--- config.mk ---
export PLATFORM = ihp-sg13g2
export DESIGN_NAME = mt32_slot_sequencer_flat
export DESIGN_NICKNAME = d
export VERILOG_FILES = /design/src/rtl/mt32_slot_sequencer_if.sv /design/src/rtl/mt32_slot_sequencer.sv /design/src/flat_wrapper.sv
export SDC_FILE = /design/constraint.sdc
export NUM_CORES = 1
export LEC_CHECK = 0
export BUFFER_PORTS_ARGS = -buffer_cell sg13g2_buf_4
export CAP_MARGIN = 5
export CORE_ASPECT_RATIO = 1.4
export CORE_MARGIN = 20
export CORE_UTILIZATION = 30
export CTS_CLUSTER_SIZE = 7
export DETAILED_ROUTE_END_ITERATION = 12
export GPL_TIMING_DRIVEN = 0
export PLACE_DENSITY = 0.48
export SLEW_MARGIN = 10
export SYNTH_ARGS = -nofsm -noshare
export SYNTH_HDL_FRONTEND = slang
export SYNTH_SLANG_ARGS = --single-unit
export TNS_END_PERCENT = 50
--- constraint.sdc ---
create_clock -name mclk -period 1.5 [get_ports mclk]
set_clock_uncertainty 0.1 [all_clocks]
set_input_delay 0.15 -clock mclk [delete_from_list [all_inputs] [get_ports mclk]]
set_output_delay 0.15 -clock mclk [all_outputs]
set_load 0.01 [all_outputs]
--- src/rtl/mt32_slot_sequencer_if.sv ---
// MT-32 slot sequencer signal bundle: board strobes in,
// capture/mix/frame strobes and status out.
interface mt32_slot_sequencer_if #(
  parameter int ERR_W = 8
);
  logic             clk_inh;
  logic [2:0]       ch_id;
  logic             rev_sw;
  logic             frame_ack;
  logic             clr_status;
  logic [7:0]       cap_en;
  logic [2:0]       slot;
  logic             mix_en;
  logic             frame_load;
  logic             rev_en;
  logic             frame_valid;
  logic             locked;
  logic             mute;
  logic             overrun;
  logic             timeout;
  logic [ERR_W-1:0] err_cnt;

  modport master (
    output clk_inh, ch_id, rev_sw,
    output frame_ack, clr_status,
    input  cap_en, slot, mix_en,
    input  frame_load, rev_en,
    input  frame_valid, locked, mute,
    input  overrun, timeout, err_cnt
  );

  modport slave (
    input  clk_inh, ch_id, rev_sw,
    input  frame_ack, clr_status,
    output cap_en, slot, mix_en,
    output frame_load, rev_en,
    output frame_valid, locked, mute,
    output overrun, timeout, err_cnt
  );
endinterface

--- src/rtl/mt32_slot_sequencer.sv ---
// MT-32 DAC slot sequencer: syncs INH/slot code, tracks
// the 8-slot frame, drives capture strobes and frame handshake.
module mt32_slot_sequencer #(
  parameter int LOCK_FRAMES = 2,
  parameter int INH_TIMEOUT = 128,
  parameter int ERR_W       = 8
) (
  input logic mclk,
  input logic rst_n,
  mt32_slot_sequencer_if.slave bus
);

  localparam int TW = $clog2(INH_TIMEOUT + 1);
  localparam int GW = 4;

  typedef enum logic [1:0] {
    SEEK,
    TRACK,
    LOCKED
  } state_e;

  state_e           state_q, state_d;
  logic [GW-1:0]    good_q, good_d;

  logic             inh_s1_q, inh_s2_q, inh_s3_q;
  logic [2:0]       ch_s1_q, ch_s2_q;
  logic             rev_s1_q, rev_s2_q;

  logic [TW-1:0]    tmo_q, tmo_d;
  logic [7:0]       cap_q, cap_d;
  logic [2:0]       slot_q, slot_d;
  logic             mix_q, mix_d;
  logic             load_q, load_d;
  logic             rev_q, rev_d;
  logic             fv_q, fv_d;
  logic             lock_q, lock_d;
  logic             mute_q, mute_d;
  logic             ovr_q, ovr_d;
  logic             tflag_q, tflag_d;
  logic [ERR_W-1:0] err_q, err_d;

  logic             fall;
  logic             match;
  logic             restart;
  logic             tmo_hit;
  logic             seq_err;
  logic             drop;
  logic             load_ev;
  logic             mix_ev;
  logic [2:0]       expected;

  assign fall     = inh_s3_q & ~inh_s2_q;
  assign expected = slot_q + 3'd1;
  assign match    = (ch_s2_q == expected);
  assign restart  = (ch_s2_q == 3'd0);
  assign tmo_hit  = ~fall &
                    (tmo_q == TW'(INH_TIMEOUT - 1));

  always_comb begin
    state_d = state_q;
    good_d  = good_q;
    seq_err = 1'b0;
    drop    = 1'b0;
    load_ev = 1'b0;
    mix_ev  = 1'b0;
    if (fall) begin
      unique case (state_q)
        SEEK: begin
          if (restart) begin
            state_d = TRACK;
            good_d  = '0;
          end
        end
        TRACK: begin
          if (match) begin
            if (ch_s2_q == 3'd7) begin
              good_d = good_q + 4'd1;
              if (good_d == GW'(LOCK_FRAMES))
                state_d = LOCKED;
            end
          end else begin
            seq_err = 1'b1;
            good_d  = '0;
            state_d = restart ? TRACK : SEEK;
          end
        end
        LOCKED: begin
          if (match) begin
            load_ev = (ch_s2_q == 3'd0);
            mix_ev  = (ch_s2_q == 3'd4);
          end else begin
            seq_err = 1'b1;
            drop    = 1'b1;
            good_d  = '0;
            state_d = restart ? TRACK : SEEK;
          end
        end
        default: state_d = SEEK;
      endcase
    end else if (tmo_hit) begin
      state_d = SEEK;
      drop    = 1'b1;
    end
  end

  always_comb begin
    tmo_d   = tmo_q;
    cap_d   = 8'd0;
    slot_d  = slot_q;
    mix_d   = mix_ev;
    load_d  = load_ev;
    rev_d   = rev_q;
    fv_d    = fv_q;
    ovr_d   = bus.clr_status ? 1'b0 : ovr_q;
    tflag_d = (bus.clr_status ? 1'b0 : tflag_q)
              | tmo_hit;
    err_d   = bus.clr_status ? '0 : err_q;
    lock_d  = (state_d == LOCKED);
    mute_d  = ~lock_d;

    if (fall) begin
      tmo_d  = '0;
      cap_d  = 8'd1 << ch_s2_q;
      slot_d = ch_s2_q;
    end else if (tmo_q != TW'(INH_TIMEOUT)) begin
      tmo_d = tmo_q + 1'b1;
    end

    // clr_status loses to an error arriving the same cycle
    if (seq_err && (err_d != {ERR_W{1'b1}}))
      err_d = err_d + 1'b1;

    if (drop) begin
      fv_d = 1'b0;
    end else if (load_ev) begin
      fv_d  = 1'b1;
      rev_d = rev_s2_q;
      if (fv_q && !bus.frame_ack)
        ovr_d = 1'b1;
    end else if (bus.frame_ack) begin
      fv_d = 1'b0;
    end
  end

  always_ff @(posedge mclk) begin
    if (!rst_n) begin
      inh_s1_q <= 1'b0;
      inh_s2_q <= 1'b0;
      inh_s3_q <= 1'b0;
      ch_s1_q  <= 3'd0;
      ch_s2_q  <= 3'd0;
      rev_s1_q <= 1'b0;
      rev_s2_q <= 1'b0;
      state_q  <= SEEK;
      good_q   <= '0;
      tmo_q    <= '0;
      cap_q    <= 8'd0;
      slot_q   <= 3'd0;
      mix_q    <= 1'b0;
      load_q   <= 1'b0;
      rev_q    <= 1'b0;
      fv_q     <= 1'b0;
      lock_q   <= 1'b0;
      mute_q   <= 1'b1;
      ovr_q    <= 1'b0;
      tflag_q  <= 1'b0;
      err_q    <= '0;
    end else begin
      inh_s1_q <= bus.clk_inh;
      inh_s2_q <= inh_s1_q;
      inh_s3_q <= inh_s2_q;
      ch_s1_q  <= bus.ch_id;
      ch_s2_q  <= ch_s1_q;
      rev_s1_q <= bus.rev_sw;
      rev_s2_q <= rev_s1_q;
      state_q  <= state_d;
      good_q   <= good_d;
      tmo_q    <= tmo_d;
      cap_q    <= cap_d;
      slot_q   <= slot_d;
      mix_q    <= mix_d;
      load_q   <= load_d;
      rev_q    <= rev_d;
      fv_q     <= fv_d;
      lock_q   <= lock_d;
      mute_q   <= mute_d;
      ovr_q    <= ovr_d;
      tflag_q  <= tflag_d;
      err_q    <= err_d;
    end
  end

  assign bus.cap_en      = cap_q;
  assign bus.slot        = slot_q;
  assign bus.mix_en      = mix_q;
  assign bus.frame_load  = load_q;
  assign bus.rev_en      = rev_q;
  assign bus.frame_valid = fv_q;
  assign bus.locked      = lock_q;
  assign bus.mute        = mute_q;
  assign bus.overrun     = ovr_q;
  assign bus.timeout     = tflag_q;
  assign bus.err_cnt     = err_q;

endmodule
--- src/flat_wrapper.sv ---
// flat-port wrapper written by rule: the top's interface ports become plain ports
module mt32_slot_sequencer_flat 
#(
  parameter int LOCK_FRAMES = 2,
  parameter int INH_TIMEOUT = 128,
  parameter int ERR_W       = 8
)
  (mclk, rst_n, bus_clk_inh, bus_ch_id, bus_rev_sw, bus_frame_ack, bus_clr_status, bus_cap_en, bus_slot, bus_mix_en, bus_frame_load, bus_rev_en, bus_frame_valid, bus_locked, bus_mute, bus_overrun, bus_timeout, bus_err_cnt);
  mt32_slot_sequencer_if #(.ERR_W(ERR_W)) bus_i ();
  input logic mclk;
  input logic rst_n;
  input wire logic [$bits(bus_i.clk_inh)-1:0] bus_clk_inh;
  input wire logic [$bits(bus_i.ch_id)-1:0] bus_ch_id;
  input wire logic [$bits(bus_i.rev_sw)-1:0] bus_rev_sw;
  input wire logic [$bits(bus_i.frame_ack)-1:0] bus_frame_ack;
  input wire logic [$bits(bus_i.clr_status)-1:0] bus_clr_status;
  output wire logic [$bits(bus_i.cap_en)-1:0] bus_cap_en;
  output wire logic [$bits(bus_i.slot)-1:0] bus_slot;
  output wire logic [$bits(bus_i.mix_en)-1:0] bus_mix_en;
  output wire logic [$bits(bus_i.frame_load)-1:0] bus_frame_load;
  output wire logic [$bits(bus_i.rev_en)-1:0] bus_rev_en;
  output wire logic [$bits(bus_i.frame_valid)-1:0] bus_frame_valid;
  output wire logic [$bits(bus_i.locked)-1:0] bus_locked;
  output wire logic [$bits(bus_i.mute)-1:0] bus_mute;
  output wire logic [$bits(bus_i.overrun)-1:0] bus_overrun;
  output wire logic [$bits(bus_i.timeout)-1:0] bus_timeout;
  output wire logic [$bits(bus_i.err_cnt)-1:0] bus_err_cnt;
  assign bus_i.clk_inh = bus_clk_inh;
  assign bus_i.ch_id = bus_ch_id;
  assign bus_i.rev_sw = bus_rev_sw;
  assign bus_i.frame_ack = bus_frame_ack;
  assign bus_i.clr_status = bus_clr_status;
  assign bus_cap_en = bus_i.cap_en;
  assign bus_slot = bus_i.slot;
  assign bus_mix_en = bus_i.mix_en;
  assign bus_frame_load = bus_i.frame_load;
  assign bus_rev_en = bus_i.rev_en;
  assign bus_frame_valid = bus_i.frame_valid;
  assign bus_locked = bus_i.locked;
  assign bus_mute = bus_i.mute;
  assign bus_overrun = bus_i.overrun;
  assign bus_timeout = bus_i.timeout;
  assign bus_err_cnt = bus_i.err_cnt;
  mt32_slot_sequencer #(.LOCK_FRAMES(LOCK_FRAMES), .INH_TIMEOUT(INH_TIMEOUT), .ERR_W(ERR_W)) u_core (.mclk(mclk), .rst_n(rst_n), .bus(bus_i));
endmodule
# [Word level (Yosys, flattened, before mapping)]
# Index checks and enable logic that the tools add are counted.
[totals] register_bits=52 output_inout_bits=27 in_bits=9 elab_cells=93
[classes] reduce_logical=14 addsub=4 shifts=1 muxes=32 eq_ne=13 bitwise=8
[ops] op="$mux W1" count=17
[ops] op="$add A8 B1 Y8 const B" count=2
[ops] op="$mux W4" count=4
[ops] op="$mux W8" count=2
[ops] op="$ne A8 B8 Y1 const B" count=2
[ops] op="$mux W2" count=7
[ops] op="$pmux W4 S3" count=1
[ops] op="$eq A8 B7 Y1 const B" count=1
[ops] op="$shl A1 B3 Y8 const A" count=1
[ops] op="$eq A3 B3 Y1 const B" count=2
[ops] op="$pmux W2 S3" count=1
[ops] op="$reduce_or A2 Y1" count=3
[ops] op="$not A1 Y1" count=5
[ops] op="$reduce_and A5 Y1" count=1
[ops] op="$add A4 B1 Y4 const B" count=1
[ops] op="$eq A2 B2 Y1 const B" count=2
[ops] op="$eq A4 B2 Y1 const B" count=1
[ops] op="$reduce_and A2 Y1" count=2
[ops] op="$reduce_and A4 Y1" count=1
[ops] op="$add A3 B1 Y3 const B" count=1
[ops] op="$eq A3 B3 Y1" count=1
[ops] op="$logic_not A3 Y1" count=1
[ops] op="$ne A3 B3 Y1 const B" count=1
[ops] op="$reduce_bool A3 Y1" count=1
[ops] op="9 further kinds" count=11

# [Depth between registers and ports, before layout]
[logic_depth] word_depth=9 ltp_mapped=8 depth_no_buf=6

# [Least setup slack after synthesis]
# No wires, ideal clock.
[synth_timing] path_kind="flip-flop to flip-flop" from="reg u_core.ch_s2_q[2]" to="reg u_core.err_q[7] (netlist: u_core.bus.err_cnt[7])" arrival_ps=1152 setup_time_ps=126 stages_incl_launch_ff=8 period_less_slack_ps=1378 path_buffers=1 setup_slack_ps=122 t_required_ps=1274 cell_sequence="dfrbpq_1 > xnor2_1 > mux2_1 > a221oi_1 > buf_2 > nand3_1 > o21ai_1 > nor2b_1"
[synth_via] elab_chain_len=6
[synth_rtl] item="start, declared" line="mt32_slot_sequencer.sv:26" source="logic [2:0] ch_s1_q, ch_s2_q;"
[synth_rtl] item="start signal, assigned" line="mt32_slot_sequencer.sv:173" source="ch_s2_q <= ch_s1_q;"
[synth_rtl] item="$eq A3 B3 Y1" line="mt32_slot_sequencer.sv:54" source="assign match = (ch_s2_q == expected);"
[synth_rtl] item="$mux W1" line="mt32_slot_sequencer.sv:75, mt32_slot_sequencer.sv:88"
[synth_rtl] item="$mux W1"
[synth_rtl] item="$mux W1" line="mt32_slot_sequencer.sv:66" source="if (fall) begin"
[synth_rtl] item="$logic_and A1 B1 Y1" line="mt32_slot_sequencer.sv:130" source="if (seq_err && (err_d != {ERR_W{1'b1}}))"
[synth_rtl] item="$mux W8" line="mt32_slot_sequencer.sv:130"
[synth_rtl] item="end signal, assigned" line="mt32_slot_sequencer.sv:189" source="err_q <= err_d;"
[synth_rtl] item="end, declared" line="mt32_slot_sequencer.sv:40" source="logic [ERR_W-1:0] err_q, err_d;"
# Every way passes these cells.
# A chain may end at the register's enable or synchronous reset.

# [Final worst setup path]
[layout_timing] from="reg u_core.slot_q[2] (netlist: u_core.bus.slot[2])" to="reg u_core.err_q[5] (netlist: u_core.bus.err_cnt[5])"
[layout_via] elab_chain_len=7
[layout_rtl] item="start, declared" line="mt32_slot_sequencer.sv:31" source="logic [2:0] slot_q, slot_d;"
[layout_rtl] item="start signal, assigned" line="mt32_slot_sequencer.sv:180" source="slot_q <= slot_d;"
[layout_rtl] item="$add A3 B1 Y3" line="mt32_slot_sequencer.sv:53" source="assign expected = slot_q + 3'd1;"
[layout_rtl] item="$eq A3 B3 Y1" line="mt32_slot_sequencer.sv:54"
[layout_rtl] item="$mux W1" line="mt32_slot_sequencer.sv:75, mt32_slot_sequencer.sv:88"
[layout_rtl] item="$mux W1"
[layout_rtl] item="$mux W1" line="mt32_slot_sequencer.sv:66"
[layout_rtl] item="$logic_and A1 B1 Y1" line="mt32_slot_sequencer.sv:130"
[layout_rtl] item="$mux W8" line="mt32_slot_sequencer.sv:130"
# Every way passes these cells.

==> reports/qor.tcl <==
set qor(synthesis.area_um2) 4330
set qor(port_buffers) 35
set qor(floorplan.io_pins) 36
set qor(fp.dieArea_um2) 25800
set qor(finalNonFillerCells) 365
set qor(max_slew_margin_pct) 88.3
set qor(drc) 0
set qor(route.vias.total) 1894
set qor(fill_cells) 884
set qor(yosys.area.top_type) {sg13g2_dfrbpq_1}
set qor(timing.hold.worst.class) {input pin to register}
set qor(clock_tree.root_cell) {sg13g2_buf_4}
set qor(synth.top_cells.by_count) {52 x sg13g2_dfrbpq_1, 22 x sg13g2_nor2_1, 20 x sg13g2_nand2_1, 16 x sg13g2_and2_1, 16 x sg13g2_nand3_1}
set qor(end_kind) {register}
set qor(ys_ff_latch) 52
set qor(post-route-min-period_ps) 1440
set qor(worst-setup-path-type) {register to register}
set qor(clk_pin_slew_ps) 50
set qor(route.detailed.vias_per_inst) 5.19
set qor(syn_inst) 236
set qor(ys.warnings.count) 1
set qor(gr-total-overflow) 0
set qor(peak_ir_drop_on_the_vdd_network_mv) 5.89
set qor(first_global_vias) 1861
set qor(cts_htree_levels) 3
set qor(cts.path.max_buffers) 2
set qor(final-max-slew-violation-count) 0
set qor(cp_data_arrival_time_ps) 1460
set qor(startpoint_type) {register}
set qor(dr.first_iter.drc_count) 79
set qor(n_tap_cell) 0
set qor(worst_pin_slew_ps) 292
set qor(routability_congestion) 0.487
set qor(insertion_delay_ps) 240
set qor(numCtsBuffers) 9
set qor(synthTopCellsByArea) {sg13g2_dfrbpq_1 59%, sg13g2_nor2_1 3.7%, sg13g2_and2_1 3.4%}
set qor(timing.final.setup_violations) 0
set qor(finalCritPeriodShare_pct) 96.0
set qor(ant_nets) 0
set qor(hpwlAfterDp_mm) 5.83
set qor(wl_metal2_mm) 4.56
set qor(cts_tree) {built}
set qor(status) {completed}
set qor(wire_per_inst_um) 21.7
set qor(achievable-frequency_ghz) 0.695
set qor(topRoutingLayerUsed) {Metal4}
set qor(fanout_violations) 0
set qor(powerDensity_nw_per_um2) 440
set qor(yosysTopAreaCellShare_pct) 58.9
set qor(routed-wl-metal4_um) 298
set qor(postRouteWirelength_mm) 7.90
set qor(synth.avg_cell_area_um2) 18.3
set qor(floorplan.core_area_um2) 13800
set qor(share_of_cells_above_drive_strength_1_pct) 19.5
set qor(hold_violations) 0
set qor(p_leak_nw) 527
set qor(unrepaired_setup_endpoints_after_global_routing) {true}
set qor(antennaDiodeCount) 0
set qor(drv_cap) 0
set qor(total_number_of_placement_rows) 36
set qor(clock_sink_count) 52
set qor(grt_first_pass_wirelength_mm) 12.2
set qor(placed_instances) 329
set qor(grt_max_degree) 9
set qor(largest_fanout_on_the_critical_path) 7
set qor(ys_seq_area_share_pct) 58.9
set qor(cp_data_required_time_ps) 1520
set qor(die_y_um) 182
set qor(synthMostInstantiatedCell) {sg13g2_dfrbpq_1}
set qor(final_util_pct) 41.5
set qor(syn_to_final_growth_pct) 32.3
set qor(grt.total_usage_pct) 4.38
set qor(grt_antenna_before_repair) 0
set qor(fin_nets) 372
set qor(ys_dominant_reg_cell) {sg13g2_dfrbpq_1}
set qor(detailroute.wirelength.metal3_mm) 3.04
set qor(synth.distinct_cells) 30
set qor(drt_first_pass_iters) 4
set qor(start_util_pct) 31.4
set qor(die_width_um) 141
path summary, 6_finish.rpt:
path	startpoint	endpoint	slack (ps)	cells past startpoint
setup / recovery	u_core.bus.slot[2]	u_core.bus.err_cnt[5]	60	8
hold / removal	bus_frame_ack	u_core.bus.overrun	40	4
setup reg to reg	u_core.bus.slot[2]	u_core.bus.err_cnt[5]	60	8
hold reg to reg	u_core.ch_s1_q[0]	u_core.ch_s2_q[0]	170	1
layout by cell type (no fill, tap or decap):
cell type / count
sg13g2_nand2b_1: 6
sg13g2_nand2_1: 18
sg13g2_and4_1: 1
sg13g2_inv_1: 15
sg13g2_and3_1: 4
sg13g2_and2_1: 16
sg13g2_nor3_1: 7
sg13g2_tiehi: 52
sg13g2_buf_2: 3
sg13g2_dfrbpq_2: 4
sg13g2_or4_1: 1
sg13g2_dlygate4sd3_1: 5
sg13g2_a221oi_1: 4
sg13g2_nor4_2: 3
sg13g2_buf_8: 2
sg13g2_nor2b_1: 6
sg13g2_xor2_1: 7
sg13g2_nand3b_1: 2
sg13g2_a22oi_1: 2
sg13g2_nor4_1: 4
sg13g2_a21o_1: 2
sg13g2_nand3_1: 16
sg13g2_xnor2_1: 9
sg13g2_nor2_1: 22
sg13g2_mux2_1: 1
sg13g2_nand2_2: 2
sg13g2_nor2b_2: 5
sg13g2_o21ai_1: 10
sg13g2_nand4_1: 7
sg13g2_or3_2: 1
sg13g2_a21oi_2: 1
sg13g2_a21oi_1: 7
sg13g2_buf_4: 50
sg13g2_buf_1: 22
sg13g2_dfrbpq_1: 48
cell type report:
cell class                      count  area (µm²)  share of cell area (%)
Inverter                           11        59.9                    1.05
Tie cell                           52         377                    6.59
Sequential cell                    52        2550                    44.6
Clock inverter                      4        21.8                   0.380
Clock buffer                        9         131                    2.28
Timing Repair Buffer               66         827                    14.5
Buffer                              7        83.5                    1.46
Multi-Input combinational cell    164        1670                    29.1
power by group:
part / internal (W) / switching (W)
Combinational: 0.0000459 / 0.0000563
Sequential: 0.00189 / 0.00000961
Clock: 0.000229 / 0.000290
Total: 0.00216 / 0.000356
critical path, stage by stage, from the launching register on:
cell,delay [ps]
sg13g2_dfrbpq_2,200
sg13g2_xnor2_1,130
sg13g2_mux2_1,200
sg13g2_a221oi_1,180
sg13g2_buf_2,160
sg13g2_nand3_1,100
sg13g2_buf_1,110
sg13g2_xnor2_1,90
sg13g2_nor2_1,50
state kept, by name, indices dropped and copies added (netlist names):
name,count
u_core.bus.cap_en,8
u_core.bus.err_cnt,8
u_core.tmo_q,8
u_core.good_q,4
u_core.bus.slot,3
u_core.ch_s1_q,3
u_core.ch_s2_q,3
u_core.state_q,2
u_core.bus.frame_load,1
u_core.bus.frame_valid,1
u_core.bus.locked,1
u_core.bus.mix_en,1
u_core.bus.mute,1
u_core.bus.overrun,1
u_core.bus.rev_en,1
u_core.bus.timeout,1
u_core.inh_s1_q,1
u_core.inh_s2_q,1
u_core.inh_s3_q,1
u_core.rev_s1_q,1
u_core.rev_s2_q,1
per-layer routing:
metal   global-route usage [%]  vias up
Metal3                    5.95       46
Metal5                       0        -
Metal4                   0.267        0
Metal2                    12.0      795
Metal1                       -     1053
metrics by stage:
step / setup WS (ps) / setup TNS (ps) / hold slack [ps] / instance area, µm² / power (W)
2_1_floorplan: 122 / 0 / 141 / 4700 / 0.00197
4_1_cts: 0.425 / 0 / 24.5 / 5610 / 0.00255
3_5_place_dp: -229 / -1680 / 154 / 5250 / 0.00201
5_1_grt: -70.9 / -218 / 21.5 / 5720 / 0.00261
6_report: 60.7 / 0 / 36.4 / 5720 / 0.00252
3_3_place_gp: -108 / -629 / 150 / 5200 / 0.00200
cells by family (layout without fill, tap and decap cells):
family	count (synthesis)	count (layout)	share of synthesized area (%)
other	1	52	0.168
XOR/XNOR	16	16	5.37
multiplexers	1	1	0.419
AND/OR/NAND/NOR	121	121	25.3
buffers and inverters	19	97	3.65
flip-flops	52	52	58.9
AO/OA/AOI/OAI	26	26	6.21
repair_timing:
| action | CTS | global route |
|---|---|---|
| resized for setup | 7 | 15 |
| endpoints found under the setup margin | 18 | 19 |
| endpoints found under the hold margin | 5 | 0 |
| pin swaps | 6 | 17 |
| setup buffers | 11 | 9 |
| hold buffers | 5 | 0 |
No activity file was read; power rests on OpenSTA's default activity.
